$ cat config.mk
export PLATFORM = asap7
export DESIGN_NAME = uart_rx_os16
export DESIGN_NICKNAME = d
export VERILOG_FILES = /design/src/rtl/uart_rx_os16_pkg.sv /design/src/rtl/uart_rx_os16_sync.sv /design/src/rtl/uart_rx_os16.sv
export SDC_FILE = /design/constraint.sdc
export NUM_CORES = 1
export LEC_CHECK = 0
export BUFFER_PORTS_ARGS = -buffer_cell BUFx2_ASAP7_75t_R
export CORE_ASPECT_RATIO = 0.6
export CORE_UTILIZATION = 50
export CORNER = BC
export DETAILED_ROUTE_END_ITERATION = 10
export GPL_TIMING_DRIVEN = 0
export PLACE_DENSITY = 0.78
export SYNTH_ARGS = -nofsm -noshare
export SYNTH_HDL_FRONTEND = slang
export SYNTH_SLANG_ARGS = --single-unit
$ cat constraint.sdc
# times in ps, capacitances in fF
create_clock -name clk -period 233 [get_ports clk]
set_input_delay 34.95 -clock clk [delete_from_list [all_inputs] [get_ports clk]]
set_output_delay 34.95 -clock clk [all_outputs]
set_load 2 [all_outputs]
$ cat src/rtl/uart_rx_os16_pkg.sv
`default_nettype none
// ============================================================================
// Module      : uart_rx_os16_pkg
// Description : Shared oversampling constants and state codes for the 16x
//               UART receiver (and the companion transmitter).
// Revision    : 1.0 - initial release
// ============================================================================
package uart_rx_os16_pkg;

    localparam int         OS_RATE = 16;
    localparam logic [3:0] OS_MID  = 4'(OS_RATE / 2 - 1);
    localparam logic [3:0] OS_LAST = 4'(OS_RATE - 1);

    typedef enum logic [1:0] {
        ST_IDLE  = 2'd0,
        ST_START = 2'd1,
        ST_DATA  = 2'd2,
        ST_STOP  = 2'd3
    } uart_state_t;

    // Bits needed to count 0..n inclusive.
    function automatic int cnt_width(input int n);
        return $clog2(n + 1);
    endfunction

endpackage
`default_nettype wire

$ cat src/rtl/uart_rx_os16_sync.sv
`default_nettype none
// ============================================================================
// Module      : uart_rx_os16_sync
// Description : Multi-flop synchronizer for the asynchronous rx line.
// Revision    : 1.0 - initial release
// ============================================================================
module uart_rx_os16_sync #(
    parameter int SYNC_STAGES = 2
) (
    input  logic clk,
    input  logic rst,
    input  logic d,
    output logic q
);

    logic [SYNC_STAGES-1:0] r_sync;

    // Preset to the idle level so reset never looks like a start bit.
    always_ff @(posedge clk) begin
        if (rst) begin
            r_sync <= '1;
        end else begin
            r_sync <= {r_sync[SYNC_STAGES-2:0], d};
        end
    end

    assign q = r_sync[SYNC_STAGES-1];

endmodule
`default_nettype wire

$ cat src/rtl/uart_rx_os16.sv
`default_nettype none
// ============================================================================
// Module      : uart_rx_os16
// Description : 16x-oversampling UART receiver with valid/ready byte output,
//               framing-error and overrun pulses.
// Revision    : 1.0 - initial release
// ============================================================================
module uart_rx_os16
    import uart_rx_os16_pkg::*;
#(
    parameter int DATA_BITS   = 8,
    parameter int SYNC_STAGES = 2
) (
    input  logic                 clk,
    input  logic                 rst,
    input  logic                 tick16,
    input  logic                 rx,
    output logic [DATA_BITS-1:0] rx_data,
    output logic                 rx_valid,
    input  logic                 rx_ready,
    output logic                 rx_busy,
    output logic                 frame_err,
    output logic                 overrun
);

    localparam int                BCNT_W     = cnt_width(DATA_BITS);
    localparam logic [BCNT_W-1:0] C_LAST_BIT = BCNT_W'(DATA_BITS - 1);

    logic                 w_rx_s;
    uart_state_t          r_state;
    uart_state_t          w_state_next;
    logic [3:0]           r_os_cnt;
    logic [3:0]           w_os_cnt_next;
    logic [BCNT_W-1:0]    r_bit_cnt;
    logic [BCNT_W-1:0]    w_bit_cnt_next;
    logic [DATA_BITS-1:0] r_shreg;
    logic [DATA_BITS-1:0] w_shreg_next;
    logic                 w_byte_done;
    logic                 w_stop_err;
    logic                 r_byte_done;

    uart_rx_os16_sync #(
        .SYNC_STAGES (SYNC_STAGES)
    ) u_sync (
        .clk (clk),
        .rst (rst),
        .d   (rx),
        .q   (w_rx_s)
    );

    always_comb begin
        w_state_next   = r_state;
        w_os_cnt_next  = r_os_cnt;
        w_bit_cnt_next = r_bit_cnt;
        w_shreg_next   = r_shreg;
        w_byte_done    = 1'b0;
        w_stop_err     = 1'b0;
        if (tick16) begin
            case (r_state)
                ST_IDLE: begin
                    if (!w_rx_s) begin
                        w_state_next  = ST_START;
                        w_os_cnt_next = '0;
                    end
                end
                ST_START: begin
                    if (r_os_cnt == OS_MID) begin
                        w_os_cnt_next = '0;
                        // A start bit that is high again at mid-bit was a glitch.
                        if (!w_rx_s) begin
                            w_state_next   = ST_DATA;
                            w_bit_cnt_next = '0;
                        end else begin
                            w_state_next   = ST_IDLE;
                        end
                    end else begin
                        w_os_cnt_next = r_os_cnt + 4'd1;
                    end
                end
                ST_DATA: begin
                    if (r_os_cnt == OS_LAST) begin
                        w_shreg_next   = {w_rx_s, r_shreg[DATA_BITS-1:1]};
                        w_os_cnt_next  = '0;
                        w_bit_cnt_next = r_bit_cnt + BCNT_W'(1);
                        if (r_bit_cnt == C_LAST_BIT) begin
                            w_state_next = ST_STOP;
                        end
                    end else begin
                        w_os_cnt_next = r_os_cnt + 4'd1;
                    end
                end
                ST_STOP: begin
                    if (r_os_cnt == OS_LAST) begin
                        w_os_cnt_next = '0;
                        w_state_next  = ST_IDLE;
                        w_byte_done   = w_rx_s;
                        w_stop_err    = ~w_rx_s;
                    end else begin
                        w_os_cnt_next = r_os_cnt + 4'd1;
                    end
                end
                default: begin
                    w_state_next = ST_IDLE;
                end
            endcase
        end
    end

    always_ff @(posedge clk) begin
        if (rst) begin
            r_state     <= ST_IDLE;
            r_os_cnt    <= '0;
            r_bit_cnt   <= '0;
            r_shreg     <= '0;
            r_byte_done <= 1'b0;
            rx_busy     <= 1'b0;
            frame_err   <= 1'b0;
        end else begin
            r_state     <= w_state_next;
            r_os_cnt    <= w_os_cnt_next;
            r_bit_cnt   <= w_bit_cnt_next;
            r_shreg     <= w_shreg_next;
            r_byte_done <= w_byte_done;
            rx_busy     <= (w_state_next != ST_IDLE);
            frame_err   <= w_stop_err;
        end
    end

    // Output holding register: an unconsumed byte is never overwritten.
    always_ff @(posedge clk) begin
        if (rst) begin
            rx_data  <= '0;
            rx_valid <= 1'b0;
            overrun  <= 1'b0;
        end else begin
            overrun <= 1'b0;
            if (r_byte_done) begin
                if (!rx_valid || rx_ready) begin
                    rx_data  <= r_shreg;
                    rx_valid <= 1'b1;
                end else begin
                    overrun  <= 1'b1;
                end
            end else if (rx_valid && rx_ready) begin
                rx_valid <= 1'b0;
            end
        end
    end

endmodule
`default_nettype wire

==> impl_metrics.prom, run 1 <==
# TYPE chip_impl_metric gauge
chip_impl_info{name="outcome",value="finished clean"} 1
chip_impl_metric{name="post-cts-setup-buffers",unit=""} 0
chip_impl_metric{name="yosys.area.top_type_share",unit="%"} 44.1
chip_impl_metric{name="drc",unit=""} 0
chip_impl_info{name="synth.top_cells.by_count",value="DFFHQNx1_ASAP7_75t_R (33), INVx1_ASAP7_75t_R (31), OA211x2_ASAP7_75t_R (19), NAND2x1_ASAP7_75t_R (16), OR3x1_ASAP7_75t_R (14)"} 1
chip_impl_info{name="cell_chain_of_the_critical_path",value="BUFx6f, OR4x1, OR4x1, BUFx3, OAI21x1, AO22x2"} 1
chip_impl_metric{name="layout-drive-gt1-share",unit="%"} 32.8
chip_impl_metric{name="routabilityCongestion",unit=""} 0.520
chip_impl_metric{name="worst_pin_slew",unit="ps"} 51.8
chip_impl_metric{name="first_global_vias",unit=""} 1406
chip_impl_metric{name="antenna_cells",unit=""} 0
chip_impl_metric{name="postRouteAntennaNets",unit=""} 0
chip_impl_metric{name="clockBufferDepth",unit=""} 2
chip_impl_metric{name="yosysSeqAreaShare",unit="%"} 44.1
chip_impl_metric{name="finish.cell_count_without_fillers",unit=""} 231
chip_impl_metric{name="dieWidth",unit="um"} 10.5
chip_impl_metric{name="dp.cells",unit=""} 223
chip_impl_info{name="cp-startpoint",value="r_os_cnt[1]$_SDFFE_PP0P_"} 1
chip_impl_metric{name="synth_cell_types",unit=""} 26
chip_impl_metric{name="postSynthCellCount",unit=""} 171
chip_impl_metric{name="clk_pin_slew_worst_paths",unit="ps"} 21
chip_impl_metric{name="synth_warnings",unit=""} 1
chip_impl_metric{name="clock_sinks",unit=""} 33
chip_impl_metric{name="crit_arrival",unit="ps"} 220
chip_impl_metric{name="htree_levels",unit=""} 2
chip_impl_metric{name="synthToLayoutAreaGrowth",unit="%"} 12.8
chip_impl_metric{name="final.setup.tns",unit="ps"} 0
chip_impl_info{name="worst_path_most_repeated_cell",value="OR4x1_ASAP7_75t_R"} 1
chip_impl_metric{name="cts_bufs_inserted",unit=""} 5
chip_impl_metric{name="cell_area_after_synthesis",unit="um^2"} 21.8
chip_impl_metric{name="worst-path-max-fanout",unit=""} 10
chip_impl_info{name="critical_path.reg2reg.startpoint",value="r_os_cnt[1]$_SDFFE_PP0P_"} 1
chip_impl_metric{name="wl_per_cell",unit="um"} 1.57
chip_impl_metric{name="clk-insertion-delay-late",unit="ps"} 37
chip_impl_metric{name="grt_first_pass_wirelength",unit="um"} 608
chip_impl_metric{name="reg2reg_slack",unit="ps"} 43
chip_impl_metric{name="global_route.usage.total",unit="%"} 6.33
chip_impl_info{name="root_buffer",value="BUFx2_ASAP7_75t_R"} 1
chip_impl_metric{name="drv_cap",unit=""} 0
chip_impl_metric{name="sum_of_routed_wire_length_over_all_layers",unit="um"} 362
chip_impl_metric{name="final_net_count",unit=""} 199
chip_impl_metric{name="grt_overflow_total",unit=""} 0
chip_impl_info{name="critical_path_class",value="reg -> reg"} 1
chip_impl_metric{name="finalCriticalPeriod",unit="ps"} 190
chip_impl_metric{name="ffs_latches_synth",unit=""} 33
chip_impl_metric{name="report.final.hold_viol_count",unit=""} 0
chip_impl_metric{name="maximum_single_stage_delay_on_the_critical_path",unit="ps"} 41
chip_impl_info{name="ys_top_cells_by_area",value="DFFHQNx1_ASAP7_75t_R (44%), OA211x2_ASAP7_75t_R (10%), NAND2x1_ASAP7_75t_R (6.4%)"} 1
chip_impl_metric{name="detail_route.iter0.violations",unit=""} 43
chip_impl_metric{name="maxSlewHeadroom",unit="%"} 83.8
chip_impl_metric{name="drv_slew",unit=""} 0
chip_impl_metric{name="floorplan.initialDensity",unit="%"} 52.9
chip_impl_metric{name="critPathRequiredTime",unit="ps"} 263
chip_impl_info{name="setup.worst_path.end_class",value="flop"} 1
chip_impl_metric{name="hpwlAfterDp",unit="um"} 267
chip_impl_metric{name="cts.hold.buffers_added",unit=""} 0
chip_impl_metric{name="ff2ff_path_depth",unit=""} 6
chip_impl_info{name="min_path_type",value="in -> reg"} 1
chip_impl_info{name="critical_path.slowest_cell",value="DFFHQNx1_ASAP7_75t_R"} 1
chip_impl_info{name="crit_path_end",value="r_bit_cnt[2]$_SDFFE_PP0P_"} 1
chip_impl_metric{name="dieArea",unit="um^2"} 74.9
chip_impl_metric{name="finalSetupViolations",unit=""} 0
chip_impl_info{name="synth_top_area_cell",value="DFFHQNx1_ASAP7_75t_R"} 1
chip_impl_metric{name="fillers",unit=""} 221
chip_impl_metric{name="placement_rows",unit=""} 18
chip_impl_metric{name="detail_route.first_pass.iterations",unit=""} 4
chip_impl_info{name="regToRegEndpoint",value="r_bit_cnt[2]$_SDFFE_PP0P_"} 1
chip_impl_metric{name="postSynth.asyncResetShare",unit="%"} 0
chip_impl_info{name="worst_setup_path_start_kind",value="flop"} 1
chip_impl_metric{name="place.port_buffers",unit=""} 16
chip_impl_metric{name="m3WireLength",unit="um"} 149
chip_impl_metric{name="syn_avg_cell_area",unit="um^2"} 0.127
chip_impl_metric{name="core_area",unit="um^2"} 41.2
chip_impl_metric{name="final.setup_skew",unit="ps"} 2.39
chip_impl_info{name="tritoncts",value="built"} 1
chip_impl_info{name="synth_most_common_cell",value="DFFHQNx1_ASAP7_75t_R"} 1
chip_impl_metric{name="syn_nets",unit=""} 176
chip_impl_metric{name="die_h",unit="um"} 7.11
chip_impl_metric{name="post_cts_resized",unit=""} 0
chip_impl_metric{name="ir_drop",unit="uV"} 3280
chip_impl_metric{name="m4_length",unit="um"} 46
chip_impl_metric{name="top_level_ports",unit=""} 17
chip_impl_metric{name="drt-m2-wl",unit="um"} 152
chip_impl_metric{name="cellLeakagePower",unit="nW"} 15.8
chip_impl_info{name="yosys_most_used_dff",value="DFFHQNx1_ASAP7_75t_R"} 1
chip_impl_metric{name="maximum_number_of_pins_on_one_net_before_global_route_repair",unit=""} 11
chip_impl_metric{name="routed_via_density",unit=""} 6.60
chip_impl_metric{name="achievable-frequency",unit="MHz"} 5260
chip_impl_metric{name="vias",unit=""} 1525
chip_impl_metric{name="power.density",unit="nW/um^2"} 13900
chip_impl_info{name="grt_setup_unrepaired",value="false"} 1
chip_impl_metric{name="final.period_utilization",unit="%"} 81.6
-- worst max-delay path: cells and delay by family, from the launching register on --
family | cells | cell delay, ps
flip-flops | 1 | 41
AO/OA/AOI/OAI | 2 | 30
buffers and inverters | 2 | 40
AND/OR/NAND/NOR | 2 | 70
-- cells by family after synthesis --
group / synth area share, %
compound gates: 18.9
flops: 44.1
buf+inv: 10.8
simple gates: 26.2
-- how the worst min path moves through the flow --
stage                                      startpoint                           to  depth (start not counted)
after floorplan           u_sync.r_sync[0]$_SDFF_PP1_  u_sync.r_sync[1]$_SDFF_PP1_                          1
after global placement    u_sync.r_sync[0]$_SDFF_PP1_  u_sync.r_sync[1]$_SDFF_PP1_                          1
after detailed placement  u_sync.r_sync[0]$_SDFF_PP1_  u_sync.r_sync[1]$_SDFF_PP1_                          1
after CTS                                          rx  u_sync.r_sync[0]$_SDFF_PP1_                          2
after global routing                               rx  u_sync.r_sync[0]$_SDFF_PP1_                          2
final                                              rx  u_sync.r_sync[0]$_SDFF_PP1_                          2
-- routing by layer --
layer  up-vias  global-route usage [%]
M7           -                       0
M1         625                       -
M5           2                    2.53
M2         769                    15.9
M6           0                       0
M4          21                    2.45
M3         108                    10.3
-- per-stage QoR --
stage                     util, %  hold slack (ps)  setup slack, ps  area (um^2)  total power [mW]
final                        59.7             9.64             43.0         24.6             0.343
after global routing         59.7             8.52             39.1         24.6             0.350
after CTS                    59.7             9.50             43.9         24.6             0.344
after detailed placement     58.3             30.9             42.6         24.0             0.238
after global placement       58.3             30.5             43.8         24.0             0.238
after floorplan                 -             30.4             51.4         21.8             0.234
-- sequential cells by signal, indices dropped and copies added, names as in the netlist --
name,count
rx_valid,1
r_byte_done,1
r_bit_cnt,4
overrun,1
r_os_cnt,4
r_shreg,8
rx_busy,1
frame_err,1
r_state,2
rx_data,8
u_sync.r_sync,2
-- power breakdown --
group | total [mW] | switching, mW | internal [mW]
clock network | 0.113 | 0.0679 | 0.0452
logic | 0.0157 | 0.0102 | 0.00551
registers | 0.214 | 0.000723 | 0.213
-- cell type report --
class | count | area (um^2) | share of cell area, %
well taps | 36 | 1.05 | 4.27
flip-flops and latches | 33 | 9.62 | 39.1
multi-input cells | 96 | 9.81 | 39.9
plain buffers | 11 | 1.01 | 4.09
clock buffers | 8 | 0.583 | 2.37
repair buffers | 16 | 1.17 | 4.74
inverters | 31 | 1.36 | 5.51
-- layout by cell type (no fill, tap or decap), types with 5 or more instances in the layout --
master,instances
OA211x2_ASAP7_75t_R,19
BUFx2_ASAP7_75t_R,31
INVx1_ASAP7_75t_R,31
NAND2x1_ASAP7_75t_R,16
NOR2x1_ASAP7_75t_R,10
DFFHQNx1_ASAP7_75t_R,33
OR4x1_ASAP7_75t_R,5
OR3x1_ASAP7_75t_R,14
Note: power is estimated with default switching activity, not from simulation.
==> run 2: changes to the inputs <==
PLACE_DENSITY = 0.81   (was 0.78)
clock period = 150 ps   (was 233 ps; I/O delays follow)
==> run 2 against run 1 <==
Compared with the run above: the run now ends with setup timing unresolved; global-route usage is 0.26 points higher; die area stayed put; maximum frequency is 9.6% higher; via count is 4.7% higher; worst hold slack worse by 0.16 ps; register-to-register slack worse by 66 ps; final cell count is 3.0% higher; sequential power is 56% higher; largest power group unchanged.
==> impl_metrics.prom, run 2 (synthesized netlist as in run 1, its figures left out) <==
# TYPE chip_impl_metric gauge
chip_impl_info{name="outcome",value="finished, violations left"} 1
chip_impl_info{name="violations_in_the_final_reports",value="setup timing"} 1
chip_impl_metric{name="grt_overflow_total",unit=""} 0
chip_impl_metric{name="clk_pin_slew_worst_paths",unit="ps"} 20
chip_impl_metric{name="design_power_total",unit="uW"} 534
chip_impl_metric{name="routed_via_density",unit=""} 6.71
chip_impl_info{name="critical_path_class",value="reg -> reg"} 1
chip_impl_metric{name="placement_rows",unit=""} 18
chip_impl_info{name="min_path_type",value="in -> reg"} 1
chip_impl_metric{name="cp.depth",unit=""} 6
chip_impl_info{name="hold-path-endpoint",value="r_byte_done$_SDFF_PP0_"} 1
chip_impl_metric{name="maximum_number_of_pins_on_one_net_before_global_route_repair",unit=""} 11
chip_impl_metric{name="final.setup_skew",unit="ps"} 2.71
chip_impl_info{name="setup.worst_path.end_class",value="flop"} 1
chip_impl_metric{name="sum_of_routed_wire_length_over_all_layers",unit="um"} 365
chip_impl_metric{name="critPathRequiredTime",unit="ps"} 186
chip_impl_metric{name="ff2ff_path_depth",unit=""} 6
chip_impl_info{name="most-common-layout-cells",value="DFFHQNx1_ASAP7_75t_R (32), BUFx2_ASAP7_75t_R (31), INVx1_ASAP7_75t_R (30), OA211x2_ASAP7_75t_R (19), NAND2x1_ASAP7_75t_R (15)"} 1
chip_impl_metric{name="clock_sinks",unit=""} 33
chip_impl_metric{name="place_area",unit="um^2"} 24.1
chip_impl_metric{name="grt_first_pass_wirelength",unit="um"} 636
chip_impl_metric{name="layout-drive-gt1-share",unit="%"} 37.1
chip_impl_metric{name="synthToLayoutAreaGrowth",unit="%"} 16.5
chip_impl_metric{name="cellLeakagePower",unit="nW"} 17.0
chip_impl_metric{name="worstPathBufferInverterCount",unit=""} 2
chip_impl_metric{name="maxSlewHeadroom",unit="%"} 82.1
chip_impl_metric{name="first_global_vias",unit=""} 1467
chip_impl_metric{name="clockBufferDepth",unit=""} 2
chip_impl_metric{name="hpwlAfterDp",unit="um"} 267
chip_impl_info{name="min_from",value="tick16"} 1
chip_impl_metric{name="die_h",unit="um"} 7.11
chip_impl_info{name="worst_path_most_repeated_cell",value="OR3x1_ASAP7_75t_R"} 1
chip_impl_metric{name="finalSetupViolations",unit=""} 15
chip_impl_metric{name="drv_slew",unit=""} 0
chip_impl_metric{name="finalCriticalPeriod",unit="ps"} 173
chip_impl_metric{name="detail_route.first_pass.iterations",unit=""} 2
chip_impl_metric{name="drc",unit=""} 0
chip_impl_metric{name="final.setup.tns",unit="ps"} -279
chip_impl_metric{name="finish.utilization",unit="%"} 61.6
chip_impl_info{name="critical_path.slowest_cell",value="DFFHQNx1_ASAP7_75t_R"} 1
chip_impl_metric{name="global_route.usage.total",unit="%"} 6.59
chip_impl_metric{name="dieArea",unit="um^2"} 74.9
chip_impl_info{name="cell_chain_of_the_critical_path",value="BUFx6f, OR4x1, BUFx3, OR3x1, AO33x2, OR3x1"} 1
chip_impl_metric{name="final.period_utilization",unit="%"} 116
chip_impl_metric{name="maximum_single_stage_delay_on_the_critical_path",unit="ps"} 39
chip_impl_info{name="regToRegEndpoint",value="rx_busy$_SDFF_PP0_"} 1
chip_impl_info{name="layout.cells.most_common",value="DFFHQNx1_ASAP7_75t_R"} 1
chip_impl_metric{name="top_level_ports",unit=""} 17
chip_impl_metric{name="postRouteAntennaNets",unit=""} 0
chip_impl_metric{name="reg2reg_slack",unit="ps"} -23
chip_impl_metric{name="htree_levels",unit=""} 2
chip_impl_metric{name="report.final.hold_viol_count",unit=""} 0
chip_impl_info{name="layout_top_registers",value="r_shreg (8), rx_data (8)"} 1
chip_impl_metric{name="wl_per_cell",unit="um"} 1.53
chip_impl_metric{name="antenna_cells",unit=""} 0
chip_impl_info{name="root_buffer",value="BUFx2_ASAP7_75t_R"} 1
chip_impl_metric{name="multiInputGateArea",unit="um^2"} 9.93
chip_impl_metric{name="clk-insertion-delay-late",unit="ps"} 37
chip_impl_metric{name="vias",unit=""} 1596
chip_impl_metric{name="floorplan.initialDensity",unit="%"} 52.9
chip_impl_metric{name="dp.cells",unit=""} 223
chip_impl_info{name="worst_setup_path_start_kind",value="flop"} 1
chip_impl_metric{name="ir_drop",unit="uV"} 5640
chip_impl_metric{name="worst_pin_slew",unit="ps"} 57.1
chip_impl_info{name="tritoncts",value="built"} 1
chip_impl_metric{name="routabilityCongestion",unit=""} 0.513
chip_impl_metric{name="place.port_buffers",unit=""} 16
chip_impl_metric{name="worst-path-max-fanout",unit=""} 5
chip_impl_metric{name="drv_cap",unit=""} 0
chip_impl_info{name="crit_family",value="simple AND/OR/NAND/NOR gates"} 1
chip_impl_metric{name="cts_bufs_inserted",unit=""} 5
chip_impl_metric{name="core_area",unit="um^2"} 41.2
chip_impl_metric{name="whs_path_depth",unit=""} 2
chip_impl_metric{name="final_hold_slack",unit="ps"} 9.48
chip_impl_metric{name="fillers",unit=""} 211
chip_impl_info{name="critical_path.reg2reg.startpoint",value="r_os_cnt[1]$_SDFFE_PP0P_"} 1
chip_impl_metric{name="preCtsSetupSlack",unit="ps"} -36.3
chip_impl_metric{name="power.density",unit="nW/um^2"} 21100
chip_impl_metric{name="finish.cell_count_without_fillers",unit=""} 238
chip_impl_metric{name="detail_route.iter0.violations",unit=""} 35
chip_impl_metric{name="final_critical_path_setup_slack",unit="ps"} -23.4
chip_impl_metric{name="achievable-frequency",unit="MHz"} 5770
chip_impl_metric{name="dieWidth",unit="um"} 10.5
chip_impl_metric{name="layout.cell_area.non_filler",unit="um^2"} 25.4
chip_impl_info{name="grt_setup_unrepaired",value="true"} 1
chip_impl_metric{name="final_net_count",unit=""} 206
chip_impl_metric{name="layout.area.seq",unit="um^2"} 9.64
chip_impl_metric{name="crit_arrival",unit="ps"} 209
[run 2: power breakdown]
group          internal, mW  switching (mW)
Clock                0.0702           0.104
Combinational        0.0107          0.0166
Sequential            0.331         0.00114
Total                 0.412           0.122
[run 2: routing by layer]
metal / wire length, um / share of wire (%) / global-route usage (%) / vias to the layer above
M7: 0 / 0 / 0 / -
M6: 0 / 0 / 0 / 0
M5: 9 / 2.5 / 1.88 / 0
M4: 44 / 12 / 2.93 / 17
M3: 153 / 42 / 11.3 / 116
M2: 158 / 43 / 16.2 / 824
M1: - / - / - / 639
[run 2: layout make-up]
type | instances | area share [%]
plain buffers | 11 | 4.19
clock buffers | 8 | 2.30
inverters | 31 | 5.40
flip-flops and latches | 33 | 38.0
well taps | 36 | 4.14
repair buffers | 23 | 6.89
multi-input cells | 96 | 39.1
[run 2: worst max path at each step]
stage	endpoint	slack, ps	start
after floorplan	r_bit_cnt[3]$_SDFFE_PP0P_	-29	r_os_cnt[0]$_SDFFE_PP0P_
after global placement	r_bit_cnt[2]$_SDFFE_PP0P_	-37	r_os_cnt[0]$_SDFFE_PP0P_
after detailed placement	r_bit_cnt[2]$_SDFFE_PP0P_	-36	r_os_cnt[0]$_SDFFE_PP0P_
after CTS	rx_busy$_SDFF_PP0_	-22	r_os_cnt[1]$_SDFFE_PP0P_
after global routing	r_shreg[7]$_SDFFE_PP0P_	-26	r_os_cnt[1]$_SDFFE_PP0P_
final	rx_busy$_SDFF_PP0_	-23	r_os_cnt[1]$_SDFFE_PP0P_
[run 2: what timing repair did]
action,4_1_cts,5_1_grt
setup buffers,4,1
hold buffers,2,0
cloned,0,0
setup endpoints to repair,14,23
endpoints found under the hold margin,2,0
pin swaps,5,2
gates resized for setup,2,3
[run 2: worst reg2reg max path, stage delays in order, from the launching register on]
cell and delay, ps:
DFFHQNx1_ASAP7_75t_R 39, BUFx6f_ASAP7_75t_R 16, OR4x1_ASAP7_75t_R 30, BUFx3_ASAP7_75t_R 18
OR3x1_ASAP7_75t_R 20, AO33x2_ASAP7_75t_R 30, OR3x1_ASAP7_75t_R 20
==> run 3: changes to the inputs <==
--- a/config.mk
+++ b/config.mk
@@ -14,4 +14,7 @@
 export PLACE_DENSITY = 0.81
+export SKIP_CTS_REPAIR_TIMING = 1
 export SYNTH_ARGS = -nofsm -noshare
 export SYNTH_HDL_FRONTEND = slang
+export SYNTH_HIERARCHICAL = 1
+export SYNTH_MINIMUM_KEEP_SIZE = 0
 export SYNTH_SLANG_ARGS = --single-unit
==> constraint.sdc (replaced) <==
# times in ps, capacitances in fF
create_clock -name clk -period 150 [get_ports clk]
set_input_delay 0 -clock clk [delete_from_list [all_inputs] [get_ports clk]]
set_output_delay 0 -clock clk [all_outputs]
set_load 2 [all_outputs]
==> run 3 against run 2 <==
Compared with the run above: the flow still finishes with violations (setup timing); design area increased by 4.3%; setup slack improved by 1.5 ps; synthesized cell count decreased by 1.8%; worst hold slack got worse by 6.7 ps; critical path type unchanged.
==> impl_metrics.prom, run 3 <==
# TYPE chip_impl_metric gauge
chip_impl_info{name="outcome",value="finished, violations left"} 1
chip_impl_info{name="violations_in_the_final_reports",value="setup timing"} 1
chip_impl_info{name="synth_top_area_cell",value="DFFHQNx1_ASAP7_75t_R"} 1
chip_impl_metric{name="global_route.usage.total",unit="%"} 6.14
chip_impl_info{name="routed.top_layer",value="M5"} 1
chip_impl_info{name="min_path_type",value="in -> reg"} 1
chip_impl_info{name="critical_path.slowest_cell",value="DFFHQNx1_ASAP7_75t_R"} 1
chip_impl_metric{name="ir_drop",unit="uV"} 4850
chip_impl_metric{name="cts_bufs_inserted",unit=""} 5
chip_impl_metric{name="finalCriticalPeriod",unit="ps"} 172
chip_impl_metric{name="cellLeakagePower",unit="nW"} 19.0
chip_impl_metric{name="synth_cell_types",unit=""} 25
chip_impl_metric{name="dieArea",unit="um^2"} 73.5
chip_impl_metric{name="dp.cells",unit=""} 220
chip_impl_metric{name="design_power_total",unit="uW"} 550
chip_impl_metric{name="first_global_vias",unit=""} 1391
chip_impl_metric{name="final.setup.tns",unit="ps"} -207
chip_impl_metric{name="reg2reg_slack",unit="ps"} -22
chip_impl_metric{name="achievable-frequency",unit="MHz"} 5820
chip_impl_info{name="crit_family",value="simple AND/OR/NAND/NOR gates"} 1
chip_impl_metric{name="postSynth.asyncResetShare",unit="%"} 0
chip_impl_metric{name="sum_of_routed_wire_length_over_all_layers",unit="um"} 369
chip_impl_metric{name="m4_length",unit="um"} 37
chip_impl_metric{name="floorplan.initialDensity",unit="%"} 52.3
chip_impl_metric{name="grt_overflow_total",unit=""} 0
chip_impl_info{name="synth_most_common_cell",value="INVx1_ASAP7_75t_R"} 1
chip_impl_metric{name="final.setup_skew",unit="ps"} 3.33
chip_impl_metric{name="syn_avg_cell_area",unit="um^2"} 0.127
chip_impl_metric{name="report.final.hold_viol_count",unit=""} 0
chip_impl_metric{name="worst_pin_slew",unit="ps"} 55.5
chip_impl_metric{name="placement_rows",unit=""} 18
chip_impl_metric{name="place.port_buffers",unit=""} 16
chip_impl_metric{name="clk_pin_slew_worst_paths",unit="ps"} 23
chip_impl_metric{name="dieWidth",unit="um"} 10.4
chip_impl_metric{name="die_h",unit="um"} 7.05
chip_impl_info{name="setup.worst_path.end_class",value="flop"} 1
chip_impl_info{name="cell_chain_of_the_critical_path",value="BUFx6f, NOR3x2, BUFx6f, AND2x4, AO21x1, OR4x1, NAND3x1"} 1
chip_impl_metric{name="postSynthCellCount",unit=""} 168
chip_impl_metric{name="final_critical_path_setup_slack",unit="ps"} -21.9
chip_impl_metric{name="vias",unit=""} 1576
chip_impl_metric{name="finalSetupViolations",unit=""} 19
chip_impl_info{name="layout_top_registers",value="r_shreg (8), rx_data (8)"} 1
chip_impl_metric{name="yosys.area.top_type_share",unit="%"} 45.2
chip_impl_metric{name="synthToLayoutAreaGrowth",unit="%"} 24.5
chip_impl_info{name="yosys_most_used_dff",value="DFFHQNx1_ASAP7_75t_R"} 1
chip_impl_metric{name="drv_cap",unit=""} 0
chip_impl_metric{name="detail_route.iter0.violations",unit=""} 42
chip_impl_metric{name="drt-m2-wl",unit="um"} 148
chip_impl_metric{name="postRouteAntennaNets",unit=""} 0
chip_impl_info{name="grt_setup_unrepaired",value="true"} 1
chip_impl_metric{name="routabilityCongestion",unit=""} 0.478
chip_impl_metric{name="crit_arrival",unit="ps"} 199
chip_impl_metric{name="routed_via_density",unit=""} 6.28
chip_impl_metric{name="hpwlAfterDp",unit="um"} 251
chip_impl_info{name="tritoncts",value="built"} 1
chip_impl_info{name="most-common-layout-cells",value="BUFx2_ASAP7_75t_R (38), INVx1_ASAP7_75t_R (33), DFFHQNx1_ASAP7_75t_R (30), OA211x2_ASAP7_75t_R (17), OR3x1_ASAP7_75t_R (12)"} 1
chip_impl_info{name="synth.top_cells.by_count",value="INVx1_ASAP7_75t_R (35), DFFHQNx1_ASAP7_75t_R (33), OA211x2_ASAP7_75t_R (17), OR3x1_ASAP7_75t_R (12), NAND2x1_ASAP7_75t_R (10)"} 1
chip_impl_metric{name="yosysSeqAreaShare",unit="%"} 45.2
chip_impl_metric{name="synth_warnings",unit=""} 33
chip_impl_metric{name="drv_slew",unit=""} 0
chip_impl_metric{name="preCtsSetupSlack",unit="ps"} -24.4
chip_impl_metric{name="final_net_count",unit=""} 219
chip_impl_metric{name="place_area",unit="um^2"} 23.7
chip_impl_metric{name="clk-insertion-delay-late",unit="ps"} 38
chip_impl_metric{name="htree_levels",unit=""} 2
chip_impl_info{name="worst_path_most_repeated_cell",value="BUFx6f_ASAP7_75t_R"} 1
chip_impl_metric{name="final.period_utilization",unit="%"} 115
chip_impl_metric{name="clockBufferDepth",unit=""} 2
chip_impl_metric{name="wl_per_cell",unit="um"} 1.47
chip_impl_metric{name="detail_route.first_pass.iterations",unit=""} 2
chip_impl_metric{name="grt_first_pass_wirelength",unit="um"} 587
chip_impl_metric{name="m3WireLength",unit="um"} 169
chip_impl_metric{name="clock_sinks",unit=""} 33
chip_impl_metric{name="maxSlewHeadroom",unit="%"} 82.7
chip_impl_metric{name="finish.utilization",unit="%"} 65.1
chip_impl_metric{name="critPathRequiredTime",unit="ps"} 177
chip_impl_metric{name="core_area",unit="um^2"} 40.7
chip_impl_metric{name="worstPathBufferInverterCount",unit=""} 2
chip_impl_metric{name="power.density",unit="nW/um^2"} 20800
chip_impl_metric{name="cell_area_after_synthesis",unit="um^2"} 21.3
chip_impl_info{name="ys_top_cells_by_area",value="DFFHQNx1_ASAP7_75t_R (45%), OA211x2_ASAP7_75t_R (9.3%), INVx1_ASAP7_75t_R (7.2%)"} 1
chip_impl_metric{name="maximum_number_of_pins_on_one_net_before_global_route_repair",unit=""} 11
chip_impl_info{name="worst_setup_path_start_kind",value="flop"} 1
chip_impl_metric{name="drc",unit=""} 0
chip_impl_info{name="root_buffer",value="BUFx2_ASAP7_75t_R"} 1
chip_impl_info{name="critical_path_class",value="reg -> reg"} 1
chip_impl_metric{name="final_hold_slack",unit="ps"} 2.79
chip_impl_info{name="layout.cells.most_common",value="BUFx2_ASAP7_75t_R"} 1
chip_impl_metric{name="finish.cell_count_without_fillers",unit=""} 251
chip_impl_metric{name="top_level_ports",unit=""} 17
chip_impl_metric{name="maximum_single_stage_delay_on_the_critical_path",unit="ps"} 42
chip_impl_metric{name="ffs_latches_synth",unit=""} 33
chip_impl_metric{name="layout-drive-gt1-share",unit="%"} 45.6
chip_impl_metric{name="worst-path-max-fanout",unit=""} 6
chip_impl_metric{name="layout.cell_area.non_filler",unit="um^2"} 26.5
chip_impl_metric{name="antenna_cells",unit=""} 0
chip_impl_metric{name="syn_nets",unit=""} 173
## run 3: worst paths after layout
kind	to	cells past startpoint	startpoint
worst min-delay path	r_os_cnt[0]$_SDFFE_PP0P_	4	rst
worst max-delay path	rx_busy$_SDFF_PP0_	7	r_os_cnt[0]$_SDFFE_PP0P_
worst min register to register	u_sync/r_sync[1]$_SDFF_PP1_	1	u_sync/r_sync[0]$_SDFF_PP1_
worst max register to register	rx_busy$_SDFF_PP0_	7	r_os_cnt[0]$_SDFFE_PP0P_
## run 3: per-layer routing
| metal | track usage, % | vias to the layer above |
|---|---|---|
| M7 | 0 | - |
| M4 | 2.61 | 19 |
| M1 | - | 647 |
| M2 | 14.3 | 805 |
| M6 | 0 | 0 |
| M5 | 2.96 | 0 |
| M3 | 10.5 | 105 |
## run 3: layout make-up
| type | count | area (um^2) |
|---|---|---|
| timing repair buffer | 39 | 3.13 |
| sequential | 33 | 9.67 |
| fill | 196 | 14.2 |
| tap | 36 | 1.05 |
| clock buffer | 8 | 0.627 |
| multi-input combinational | 90 | 9.40 |
| inverter | 36 | 1.63 |
| buffer | 9 | 0.962 |
## run 3: logic make-up (layout without fill, tap and decap cells)
| kind of cell | count (synthesis) | after routing | synth area share, % |
|---|---|---|---|
| compound gates | 37 | 37 | 18.9 |
| buf+inv | 45 | 92 | 11.7 |
| flops | 33 | 33 | 45.2 |
| simple gates | 53 | 53 | 24.1 |
## run 3: report_power, final
part           switching, mW  total [mW]  internal, mW
sequential          0.000928       0.332         0.331
combinational         0.0159      0.0306        0.0146
clock                  0.109       0.187        0.0777
## run 3: worst min-delay path, delay by kind of cell
family | cells | cell delay, ps
simple gates | 1 | 11
buf+inv | 3 | 43
